$ cat src/rtl/salaga_pkg.sv
// Shared Salaga-RV definitions: datapath width, fetch constants and the
// {pc, inst} entry carried through the instruction buffer.
package salaga_pkg;

   localparam int XLEN = 32;

   localparam logic [XLEN-1:0] HALT_INST = 32'h0000_0000;
   localparam logic [XLEN-1:0] PC_STEP   = 32'd4;

   typedef struct packed {
      logic [XLEN-1:0] pc;
      logic [XLEN-1:0] inst;
   } fetch_entry_t;

   // Instruction addresses are always word aligned; drop the low two bits.
   function automatic logic [XLEN-1:0] align_pc(input logic [XLEN-1:0] addr);
      return {addr[XLEN-1:2], 2'b00};
   endfunction

endpackage

$ cat src/rtl/fetch_fifo.sv
// Small synchronous FIFO for fetched instructions, with flush and a
// same-cycle push/pop path when full. Head reads as zero when empty.
module fetch_fifo #(
   parameter int WIDTH = 64,
   parameter int DEPTH = 2
) (
   input  logic             clk,
   input  logic             reset,
   input  logic             push,
   input  logic             pop,
   input  logic             flush,
   input  logic [WIDTH-1:0] wdata,
   output logic             full,
   output logic             empty,
   output logic [WIDTH-1:0] head
);

   localparam int AW = $clog2(DEPTH);

   logic [AW-1:0]    wr_ptr;
   logic [AW-1:0]    rd_ptr;
   logic [AW:0]      count;
   logic [WIDTH-1:0] mem [DEPTH];
   logic             do_push;
   logic             do_pop;

   assign empty   = (count == '0);
   assign full    = (count == (AW+1)'(DEPTH));
   assign do_pop  = pop & ~empty;
   assign do_push = push & (~full | do_pop);

   always_ff @(posedge clk) begin
      if (!reset) begin
         wr_ptr <= '0;
         rd_ptr <= '0;
         count  <= '0;
      end else if (flush) begin
         wr_ptr <= '0;
         rd_ptr <= '0;
         count  <= '0;
      end else begin
         if (do_push) wr_ptr <= wr_ptr + 1'b1;
         if (do_pop)  rd_ptr <= rd_ptr + 1'b1;
         count <= count + {{AW{1'b0}}, do_push} - {{AW{1'b0}}, do_pop};
      end
   end

   // NOTE: the storage array has no reset; validity lives in count, and the
   // head is masked to zero while empty so nothing stale is ever visible.
   always_ff @(posedge clk) begin
      if (reset && !flush && do_push) mem[wr_ptr] <= wdata;
   end

   assign head = empty ? '0 : mem[rd_ptr];

endmodule

$ cat src/rtl/fetch_unit.sv
// Salaga-RV instruction fetch: owns the PC, buffers IMEM words for decode,
// applies execute redirects and stops fetching on the all-zero halt word.
module fetch_unit
   import salaga_pkg::*;
#(
   parameter logic [XLEN-1:0] RESET_PC   = 32'h0000_0000,
   parameter int              FIFO_DEPTH = 2
) (
   input  logic            clk,
   input  logic            reset,
   output logic [XLEN-1:0] op_inst_addr,
   input  logic            ip_inst_valid,
   input  logic [XLEN-1:0] ip_inst_from_imem,
   input  logic            ip_redirect,
   input  logic [XLEN-1:0] ip_redirect_pc,
   output logic            op_inst_valid,
   input  logic            ip_inst_ready,
   output logic [XLEN-1:0] op_inst,
   output logic [XLEN-1:0] op_inst_pc,
   output logic            op_halt
);

   logic [XLEN-1:0] pc;
   logic            halted;
   logic            full;
   logic            empty;
   logic            pop;
   logic            push_en;
   logic            is_halt;
   fetch_entry_t    head;
   fetch_entry_t    wentry;

   assign pop     = op_inst_valid & ip_inst_ready;
   assign push_en = ip_inst_valid & ~halted & (~full | pop);
   assign is_halt = (ip_inst_from_imem == HALT_INST);
   assign wentry  = '{pc: pc, inst: ip_inst_from_imem};

   // Redirect drives flush, which outranks the push and pop of that cycle.
   fetch_fifo #(
      .WIDTH ($bits(fetch_entry_t)),
      .DEPTH (FIFO_DEPTH)
   ) u_fifo (
      .clk   (clk),
      .reset (reset),
      .push  (push_en & ~is_halt),
      .pop   (pop),
      .flush (ip_redirect),
      .wdata (wentry),
      .full  (full),
      .empty (empty),
      .head  (head)
   );

   always_ff @(posedge clk) begin
      if (!reset) begin
         pc     <= RESET_PC;
         halted <= 1'b0;
      end else if (ip_redirect) begin
         pc     <= align_pc(ip_redirect_pc);
         halted <= 1'b0;
      end else if (push_en) begin
         if (is_halt) halted <= 1'b1;
         else         pc     <= pc + PC_STEP;
      end
   end

   assign op_inst_addr  = pc;
   assign op_inst_valid = ~empty;
   assign op_inst       = head.inst;
   assign op_inst_pc    = head.pc;
   assign op_halt       = halted & empty;

endmodule
$ cat config.mk
export PLATFORM = ihp-sg13g2
export DESIGN_NAME = fetch_unit
export DESIGN_NICKNAME = d
export VERILOG_FILES = /design/src/rtl/salaga_pkg.sv /design/src/rtl/fetch_fifo.sv /design/src/rtl/fetch_unit.sv
export SDC_FILE = /design/constraint.sdc
export NUM_CORES = 1
export LEC_CHECK = 0
export ABC_AREA = 1
export BUFFER_PORTS_ARGS = -buffer_cell sg13g2_buf_2
export CAP_MARGIN = 10
export CORE_ASPECT_RATIO = 2
export CORE_MARGIN = 25
export CORE_UTILIZATION = 50
export DETAILED_ROUTE_END_ITERATION = 8
export GPL_TIMING_DRIVEN = 0
export PLACE_DENSITY = 0.76
export SLEW_MARGIN = 0
export SYNTH_ARGS = -nofsm -noshare
export SYNTH_HDL_FRONTEND = slang
export SYNTH_HIERARCHICAL = 1
export SYNTH_SLANG_ARGS = --single-unit
$ cat constraint.sdc
create_clock -name clk -period 2.2 [get_ports clk]
set_clock_uncertainty 0.05 [all_clocks]
set_input_delay 0.11 -clock clk [delete_from_list [all_inputs] [get_ports clk]]
set_output_delay 0.11 -clock clk [all_outputs]
set_load 0.05 [all_outputs]
==> impl_metrics.yaml, run 1 <==
status:
  status: "finished, violations left"
  failed_checks: "fanout limit, setup timing"
worst_setup_path:
  r2r_cells: 17
  crit_top_cell: "nor3_2"
  rr_startpoint: "op_inst_addr[4]"
  cp.required_ns: 2.40
  crit_type: "flop to flop"
  path_max_fanout: 7
  arrival_ns: 2.45
  path_buf_inv: 3
  crit_family: "simple AND/OR/NAND/NOR gates"
  crit_path_cell_trace: "inv_4 > nor3_2 > nand4_1 > nor3_2 > nand4_1 > nor3_2 > nand4_1 > nor3_2 > nand4_1 > buf_2 > nor3_2 > buf_8 > nand3_1 > nand2_1 > nand3_1 > nand2_1 > a21oi_2"
  max_stage_delay_ns: 0.20
  rrSetupSlack_ns: -0.05
  r2r-end: "op_inst_addr[31]"
  crit_end: "op_inst_addr[31]"
  crit_start: "op_inst_addr[4]"
  critPathLaunchType: "flop"
  slowest_stage: "dfrbpq_2"
  end_kind: "flop"
  cp_num_cells: 17
floorplanning:
  num_io_pins: 167
  coreArea_um2: 30300
  start_util: 0.509
  die_w_um: 174
  die_y_um: 298
  die_area_um2: 52000
  taps: 0
  rows: 65
pwr:
  switching_share: 0.193
  peakVddDrop_mv: 8.19
  combPwrFrac: 0.105
  seqPwrFrac: 0.540
  p_leak_uw: 0.718
  internal_power_uw: 7170
  clock_power_share: 0.355
  p_sw_uw: 1710
  power_density_nw_per_um2: 414
yosys:
  synthMostInstantiatedCell: "o21ai_1"
  ys_ff_latch: 164
  yosys.area.top_type_share: 0.521
  syn_area_per_cell_um2: 15.6
  yosysUniqueCellTypes: 31
  syn_area_um2: 15400
  synthTopCellsByCount: "o21ai_1, inv_1, dfrbpq_1, nand2_1, a21oi_1"
  synthTopCellsByArea: "dfrbpq_1, o21ai_1, inv_1"
  netlist_instances: 989
  ys_warn_count: 4
  yosysSeqAreaShare: 0.521
  yosysTopAreaCell: "dfrbpq_1"
  ys_dominant_reg_cell: "dfrbpq_1"
timing:
  slew_violations: 0
  fin_crit_sh: 1.02
  post-route-min-period_ns: 2.25
  worst_slack_ns: -0.0536
  grt_setup_unrepaired: "true"
  hold_viol_final: 0
  slew_headroom: 0.808
  max_freq_ghz: 0.444
  drv_fanout: 1
  worst_pin_slew_ns: 0.481
  setup_violations: 6
layout:
  antennaDiodeCount: 0
  nets: 1591
  multiInputGateArea_um2: 5360
  fillers: 1414
  area.growth.synth_to_final_pct: 39.0
  instances_no_fill: 1525
  drive_gt1_frac: 0.223
  seq_area_um2: 8040
detailed_routing:
  metal4_length_um: 2110
  drt-pass1-iter-count: 5
  metal2Wirelength_um: 21000
  antenna_left: 0
  routed-wl-metal3_um: 15000
  vias: 8354
  wl_per_cell_um: 25.0
  drt-total-wl_um: 38100
  drc: 0
  via_per_inst: 5.48
  first_iter_violations: 576
grt:
  grt_pass1_vias: 8388
  grt-ovfl-total: 0
  antenna_found_initial: 0
  track_usage: 0.0973
  grt_max_degree: 17
  grt_pass1_wl_um: 57900
flow_run:
  max_cap_violations: 0
cts:
  cts_buffer_depth: 3
  cts_tree: "done"
  cts_max_level: 5
  clk_latency_ns: 0.37
  cts_buffers: 49
  cts-root-buf: "buf_8"
  clk_pin_slew_worst_paths_ns: 0.03
  cts.sink_count: 164
placed_design:
  pre_cts_slack_ns: -0.924
  dp_hpwl_um: 28600
  port_buffers: 162
  dp.cells: 1376
  gp_congestion: 0.529
hold_path:
  hp-class: "primary input to flop"
  min_from: "ip_inst_valid"
==> cells in the final DEF, fill, tap and decap left out, types with 2 or more instances in the layout <==
master	instances
buf_1	102
buf_4	19
nor2_2	5
nand3_1	23
nor3_2	5
a221oi_1	4
buf_16	27
nor2b_2	2
inv_1	174
nand3b_1	2
tielo	4
nand2b_1	4
inv_2	5
a22oi_1	20
dfrbpq_1	160
nand4_1	7
dfrbpq_2	4
tiehi	164
a21oi_1	95
o21ai_1	203
buf_8	39
a21oi_2	2
dlygate4sd3_1	66
nand2_2	56
nor2b_1	5
nor4_1	8
nor3_1	6
nor2_1	18
nand2_1	111
buf_2	175
xnor2_1	6
==> worst min-delay path: stages <==
cell	delay, ns
buf_2	0.06
inv_1	0.04
nor3_1	0.05
a21oi_1	0.11
nor3_1	0.06
==> per-layer routing <==
layer   GRT usage  part of all wire
Metal2      0.265              0.55
Metal3      0.134              0.39
Metal4    0.00646             0.055
Metal5          0           0.00068
==> worst min-delay path by stage <==
stage	end	slack, ns	depth (start not counted)
finish	halted	0.03	5
global route	halted	0.03	5
CTS	halted	0.03	5
detailed placement	flop	0.23	1
global placement	u_fifo/mem[0][62]	0.23	2
floorplan	op_inst_addr[2]	0.15	2
==> through the flow <==
step / TNS [ns] / area, um2 / utilization / power [uW] / hold slack (ns)
final: -0.262 / 21500 / 0.708 / 8880 / 0.0325
after global routing: -1.02 / 21500 / 0.708 / 9170 / 0.0349
after CTS: -0.757 / 21300 / 0.704 / 8880 / 0.0251
after detailed placement: -73.68 / 18500 / 0.612 / 5650 / 0.228
after global placement: -3.93 / 18100 / 0.597 / 5590 / 0.225
after floorplan: -0.201 / 16600 / - / 5370 / 0.147
==> power by group through the flow <==
stage | Sequential [uW] | Clock, uW | Combinational (uW)
6_report | 4790 | 3160 | 932
5_1_grt | 4820 | 3320 | 1030
4_1_cts | 4790 | 3180 | 910
3_5_place_dp | 4820 | 0 | 828
3_3_place_gp | 4810 | 0 | 784
2_1_floorplan | 4830 | 0 | 538
==> timing repair <==
item / in CTS / in global routing
hold buffers: 66 / 0
gates resized for setup: 11 / 16
pin swaps: 15 / 14
endpoints found under the setup margin: 119 / 108
endpoints found under the hold margin: 99 / 0
setup buffers: 20 / 10
==> final cells by class <==
type,count,area share
Multi-Input combinational cell,584,0.250
Inverter,176,0.0453
Clock buffer,50,0.0704
Timing Repair Buffer,317,0.152
Tie cell,168,0.0568
Buffer,62,0.0500
Sequential cell,164,0.375
Clock inverter,4,0.00101
==> registers in the layout, summed over array words and instances (netlist names), named ones only <==
register and flops:
u_fifo/mem 128, u_fifo/count 2, u_fifo/wr_ptr 1, u_fifo/rd_ptr 1, halted 1, op_inst_addr 30
==> cell families after synthesis <==
logic type	after synthesis	synth area share
xor+xnor	7	0.00658
compound gates	324	0.195
flops	164	0.521
buf+inv	238	0.132
simple gates	253	0.144
other cells	3	0.00141
Power figures use the tool's default switching activity.
==> inputs of run 2 (changes only) <==
Settings changed: PLACE_DENSITY 0.76 to 0.73.
Clock period 2.2 ns to 2.3 ns, I/O delays scaled along.
==> impl_metrics.yaml, run 2 (synthesis gave the netlist of run 1 again) <==
status:
  status: "finished, violations left"
  failed_checks: "fanout limit, setup timing"
grt:
  antenna_found_initial: 0
  grt_pass1_vias: 8395
  track_usage: 0.0994
  grt_max_degree: 17
  grt_pass1_wl_um: 58600
  grt-ovfl-total: 0
detailed_routing:
  first_iter_violations: 536
  wl_per_cell_um: 25.4
  drt-total-wl_um: 39200
  drt-pass1-iter-count: 4
  drc: 0
  via_per_inst: 5.52
  antenna_left: 0
  vias: 8533
cts:
  cts_buffers: 49
  cts_buffer_depth: 3
  clk_latency_ns: 0.38
  clk_pin_slew_worst_paths_ns: 0.03
  cts_tree: "done"
  cts-root-buf: "buf_8"
  cts.sink_count: 164
  cts_max_level: 5
floorplanning:
  die_y_um: 298
  start_util: 0.509
  die_area_um2: 52000
  taps: 0
  die_w_um: 174
  coreArea_um2: 30300
  num_io_pins: 167
  rows: 65
timing:
  tns_ns: -0.216
  holdWs_ns: 0.0654
  worst_slack_ns: -0.0630
  fin_crit_sh: 1.03
  worst_pin_slew_ns: 0.433
  hold_viol_final: 0
  slew_headroom: 0.827
  post-route-min-period_ns: 2.36
  grt_setup_unrepaired: "true"
  slew_violations: 0
  setup_violations: 5
  drv_fanout: 1
  max_freq_ghz: 0.423
worst_setup_path:
  cp.required_ns: 2.50
  end_kind: "flop"
  arrival_ns: 2.56
  critPathLaunchType: "flop"
  path_max_fanout: 6
  crit_type: "flop to flop"
pwr:
  fin_total_pwr_uw: 8510
  p_leak_uw: 0.712
  peakVddDrop_mv: 12.3
  power_density_nw_per_um2: 393
layout:
  nets: 1611
  drive_gt1_frac: 0.214
  largest-register: "u_fifo/mem"
  fillers: 1393
  final_area_um2: 21600
  antennaDiodeCount: 0
  final_common_cell: "o21ai_1"
  most-common-layout-cells: "o21ai_1, inv_1, buf_2"
  largest_register_ffs: 128
  area.growth.synth_to_final_pct: 40.1
placed_design:
  dp_hpwl_um: 28700
  place_area_um2: 18500
  port_buffers: 162
  gp_congestion: 0.519
  pre_cts_slack_ns: -0.779
flow_run:
  max_cap_violations: 0
hold_path:
  hp-class: "primary input to flop"
## run 2: where the power goes
group,internal [uW],switching [uW],total (uW)
Sequential,4420,164,4580
Clock,2070,959,3030
Combinational,367,524,891
## run 2: metrics by stage
step | cells | util
6_report | 1545 | 0.713
3_5_place_dp | 1376 | 0.612
5_1_grt | 1545 | 0.713
3_3_place_gp | 1316 | 0.597
4_1_cts | 1542 | 0.711
2_1_floorplan | 1154 | -
## run 2: layout make-up
cell class | instances | area (um2) | area share
clock buffers | 50 | 1510 | 0.0699
plain buffers | 62 | 1070 | 0.0496
repair buffers | 337 | 3440 | 0.159
clock inverters | 4 | 21.8 | 0.00101
flip-flops and latches | 164 | 8040 | 0.372
multi-input cells | 584 | 5350 | 0.248
inverters | 176 | 971 | 0.0449
tie cells | 168 | 1220 | 0.0564
## run 2: worst paths after layout
check	start	to	slack (ns)	depth (start not counted)
worst min-delay path	ip_inst_from_imem[0]	halted	0.07	6
worst min register to register	u_fifo/rd_ptr	flop	0.24	1
worst max register to register	op_inst_addr[4]	op_inst_addr[31]	-0.06	18
worst max-delay path	op_inst_addr[4]	op_inst_addr[31]	-0.06	18
## run 2: repair_timing
action	4_1_cts	5_1_grt
pin swaps	9	16
setup endpoints to repair	102	98
gates resized for setup	5	11
hold endpoints to repair	99	0
setup buffers	43	8
cloned	0	0
hold buffers	69	0
## run 2: worst max-delay path, stage by stage (launching register included)
cell and delay [ns]:
dfrbpq_2 0.21, inv_4 0.04, nor3_2 0.12, nand4_1 0.13
buf_1 0.11, nor3_2 0.14, nand4_1 0.17, buf_2 0.13
nor3_2 0.09, nand4_1 0.17, nor3_2 0.13, nand4_1 0.11
buf_2 0.11, nor3_2 0.11, buf_8 0.11, nand4_1 0.11
nand3_1 0.07, nand2_1 0.07, a21oi_2 0.06
## run 2: routing by layer
| metal | share of wire | track usage | vias to the layer above | wire length (um) |
|---|---|---|---|---|
| Metal1 | - | - | 4294 | - |
| Metal2 | 0.53 | 0.267 | 3860 | 20900 |
| Metal3 | 0.39 | 0.137 | 368 | 15400 |
| Metal4 | 0.073 | 0.00994 | 11 | 2860 |
| Metal5 | 0.00089 | 0 | - | 35 |
==> inputs of run 3 (changes only) <==
Clock period 2.3 ns to 2.8 ns, I/O delays scaled along.
==> impl_metrics.yaml, run 3 (synthesis gave the netlist of run 1 again) <==
status:
  status: "finished, violations left"
  failed_checks: "fanout limit"
layout:
  fin_util: 0.700
  final_area_um2: 21200
  area.growth.synth_to_final_pct: 37.4
  final_common_cell: "o21ai_1"
  largest_register_ffs: 128
  antennaDiodeCount: 0
  largest-register: "u_fifo/mem"
  most-common-layout-cells: "o21ai_1, inv_1, dfrbpq_1, tiehi, buf_2"
  drive_gt1_frac: 0.211
  instances_no_fill: 1501
  nets: 1568
detailed_routing:
  drc: 0
  metal4_length_um: 2290
  metal2Wirelength_um: 20300
  drt-pass1-iter-count: 4
  via_per_inst: 5.47
  wl_per_cell_um: 25.0
  routed-wl-metal3_um: 14800
  vias: 8204
  antenna_left: 0
  drt-total-wl_um: 37500
  first_iter_violations: 513
grt:
  grt_pass1_wl_um: 57300
  antenna_found_initial: 0
  grt-ovfl-total: 0
  track_usage: 0.0968
  grt_max_degree: 17
  grt_pass1_vias: 8227
pwr:
  p_leak_uw: 0.723
  peakVddDrop_mv: 26.4
  power_density_nw_per_um2: 328
cts:
  clk_latency_ns: 0.37
  cts_tree: "done"
  clk_pin_slew_worst_paths_ns: 0.03
  cts_max_level: 5
  cts.sink_count: 164
  cts_buffer_depth: 3
  cts-root-buf: "buf_8"
  cts_buffers: 49
worst_setup_path:
  r2r-end: "op_inst_addr[31]"
  cp_num_cells: 17
  crit_start: "op_inst_addr[2]"
  r2r_cells: 17
  arrival_ns: 2.92
  path_buf_inv: 2
  max_stage_delay_ns: 0.24
  crit_family: "simple AND/OR/NAND/NOR gates"
  end_kind: "flop"
  rr_startpoint: "op_inst_addr[2]"
  path_max_fanout: 7
  rrSetupSlack_ns: 0.09
  crit_path_cell_trace: "nand2_2 > nor3_2 > nand4_1 > nor3_2 > nand4_1 > nor3_2 > nand4_1 > nor3_2 > nand4_1 > buf_2 > nor3_2 > buf_8 > nand3_1 > nand2_1 > nand3_1 > nand2_1 > a21oi_2"
  crit_type: "flop to flop"
  cp.required_ns: 3.00
  crit_top_cell: "nor3_2"
  critPathLaunchType: "flop"
  slowest_stage: "dfrbpq_1"
timing:
  slew_violations: 0
  setup_violations: 0
  drv_fanout: 1
  worst_slack_ns: 0.0892
  post-route-min-period_ns: 2.71
  fin_crit_sh: 0.968
  slew_headroom: 0.817
  max_freq_ghz: 0.369
  tns_ns: 0
  worst_pin_slew_ns: 0.458
  hold_viol_final: 0
placed_design:
  dp.cells: 1376
  dp_hpwl_um: 28600
  gp_congestion: 0.538
  place_area_um2: 18500
  pre_cts_slack_ns: -0.159
  port_buffers: 162
floorplanning:
  taps: 0
  num_io_pins: 167
  rows: 65
  start_util: 0.509
  die_y_um: 298
  coreArea_um2: 30300
  die_w_um: 174
  die_area_um2: 52000
flow_run:
  max_cap_violations: 0
hold_path:
  min_from: "ip_inst_valid"
  worstHoldPathCells: 5
  min_to: "halted"
  hp-class: "primary input to flop"
## run 3: repair_timing
item	4_1_cts	5_1_grt
hold buffers	66	0
hold endpoints to repair	98	0
pin swaps	2	3
endpoints found under the setup margin	2	45
setup buffers	1	5
resized for setup	0	2
## run 3: layer usage
metal,global-route usage,share of wire
Metal5,0,0.00053
Metal4,0.0110,0.061
Metal3,0.132,0.40
Metal2,0.260,0.54
## run 3: worst max path at each step
stage	end	slack, ns
floorplan	op_inst_addr[31]	0.42
global placement	op_inst_addr[31]	0.01
detailed placement	u_fifo/mem[0][8]	-0.16
CTS	u_fifo/mem[0][16]	0.02
global route	op_inst_addr[31]	-0.05
finish	op_inst_addr[31]	0.09
## run 3: cell type report
cell class	instances	area, um2
multi-input combinational	584	5340
tie	168	1220
buffer	62	1070
clock buffer	49	1500
inverter	176	965
timing repair buffer	294	3050
clock inverter	4	21.8
sequential	164	8030
fill	1465	9100
## run 3: report_power, final
| group | switching, uW | internal, uW |
|---|---|---|
| logic | 420 | 296 |
| registers | 135 | 3630 |
| clock network | 772 | 1700 |
## run 3: tightest hold or removal path: cells and delay by family
family / cells / cell delay, ns
compound gates: 1 / 0.10
buf+inv: 2 / 0.09
simple gates: 2 / 0.08
## run 3: stage by stage
| stage | power [uW] | hold slack (ns) |
|---|---|---|
| 2_1_floorplan | 4220 | 0.177 |
| 6_report | 6950 | 0.0197 |
| 4_1_cts | 6970 | 0.00458 |
| 5_1_grt | 7190 | 0.0117 |
| 3_5_place_dp | 4430 | 0.228 |
| 3_3_place_gp | 4390 | 0.218 |
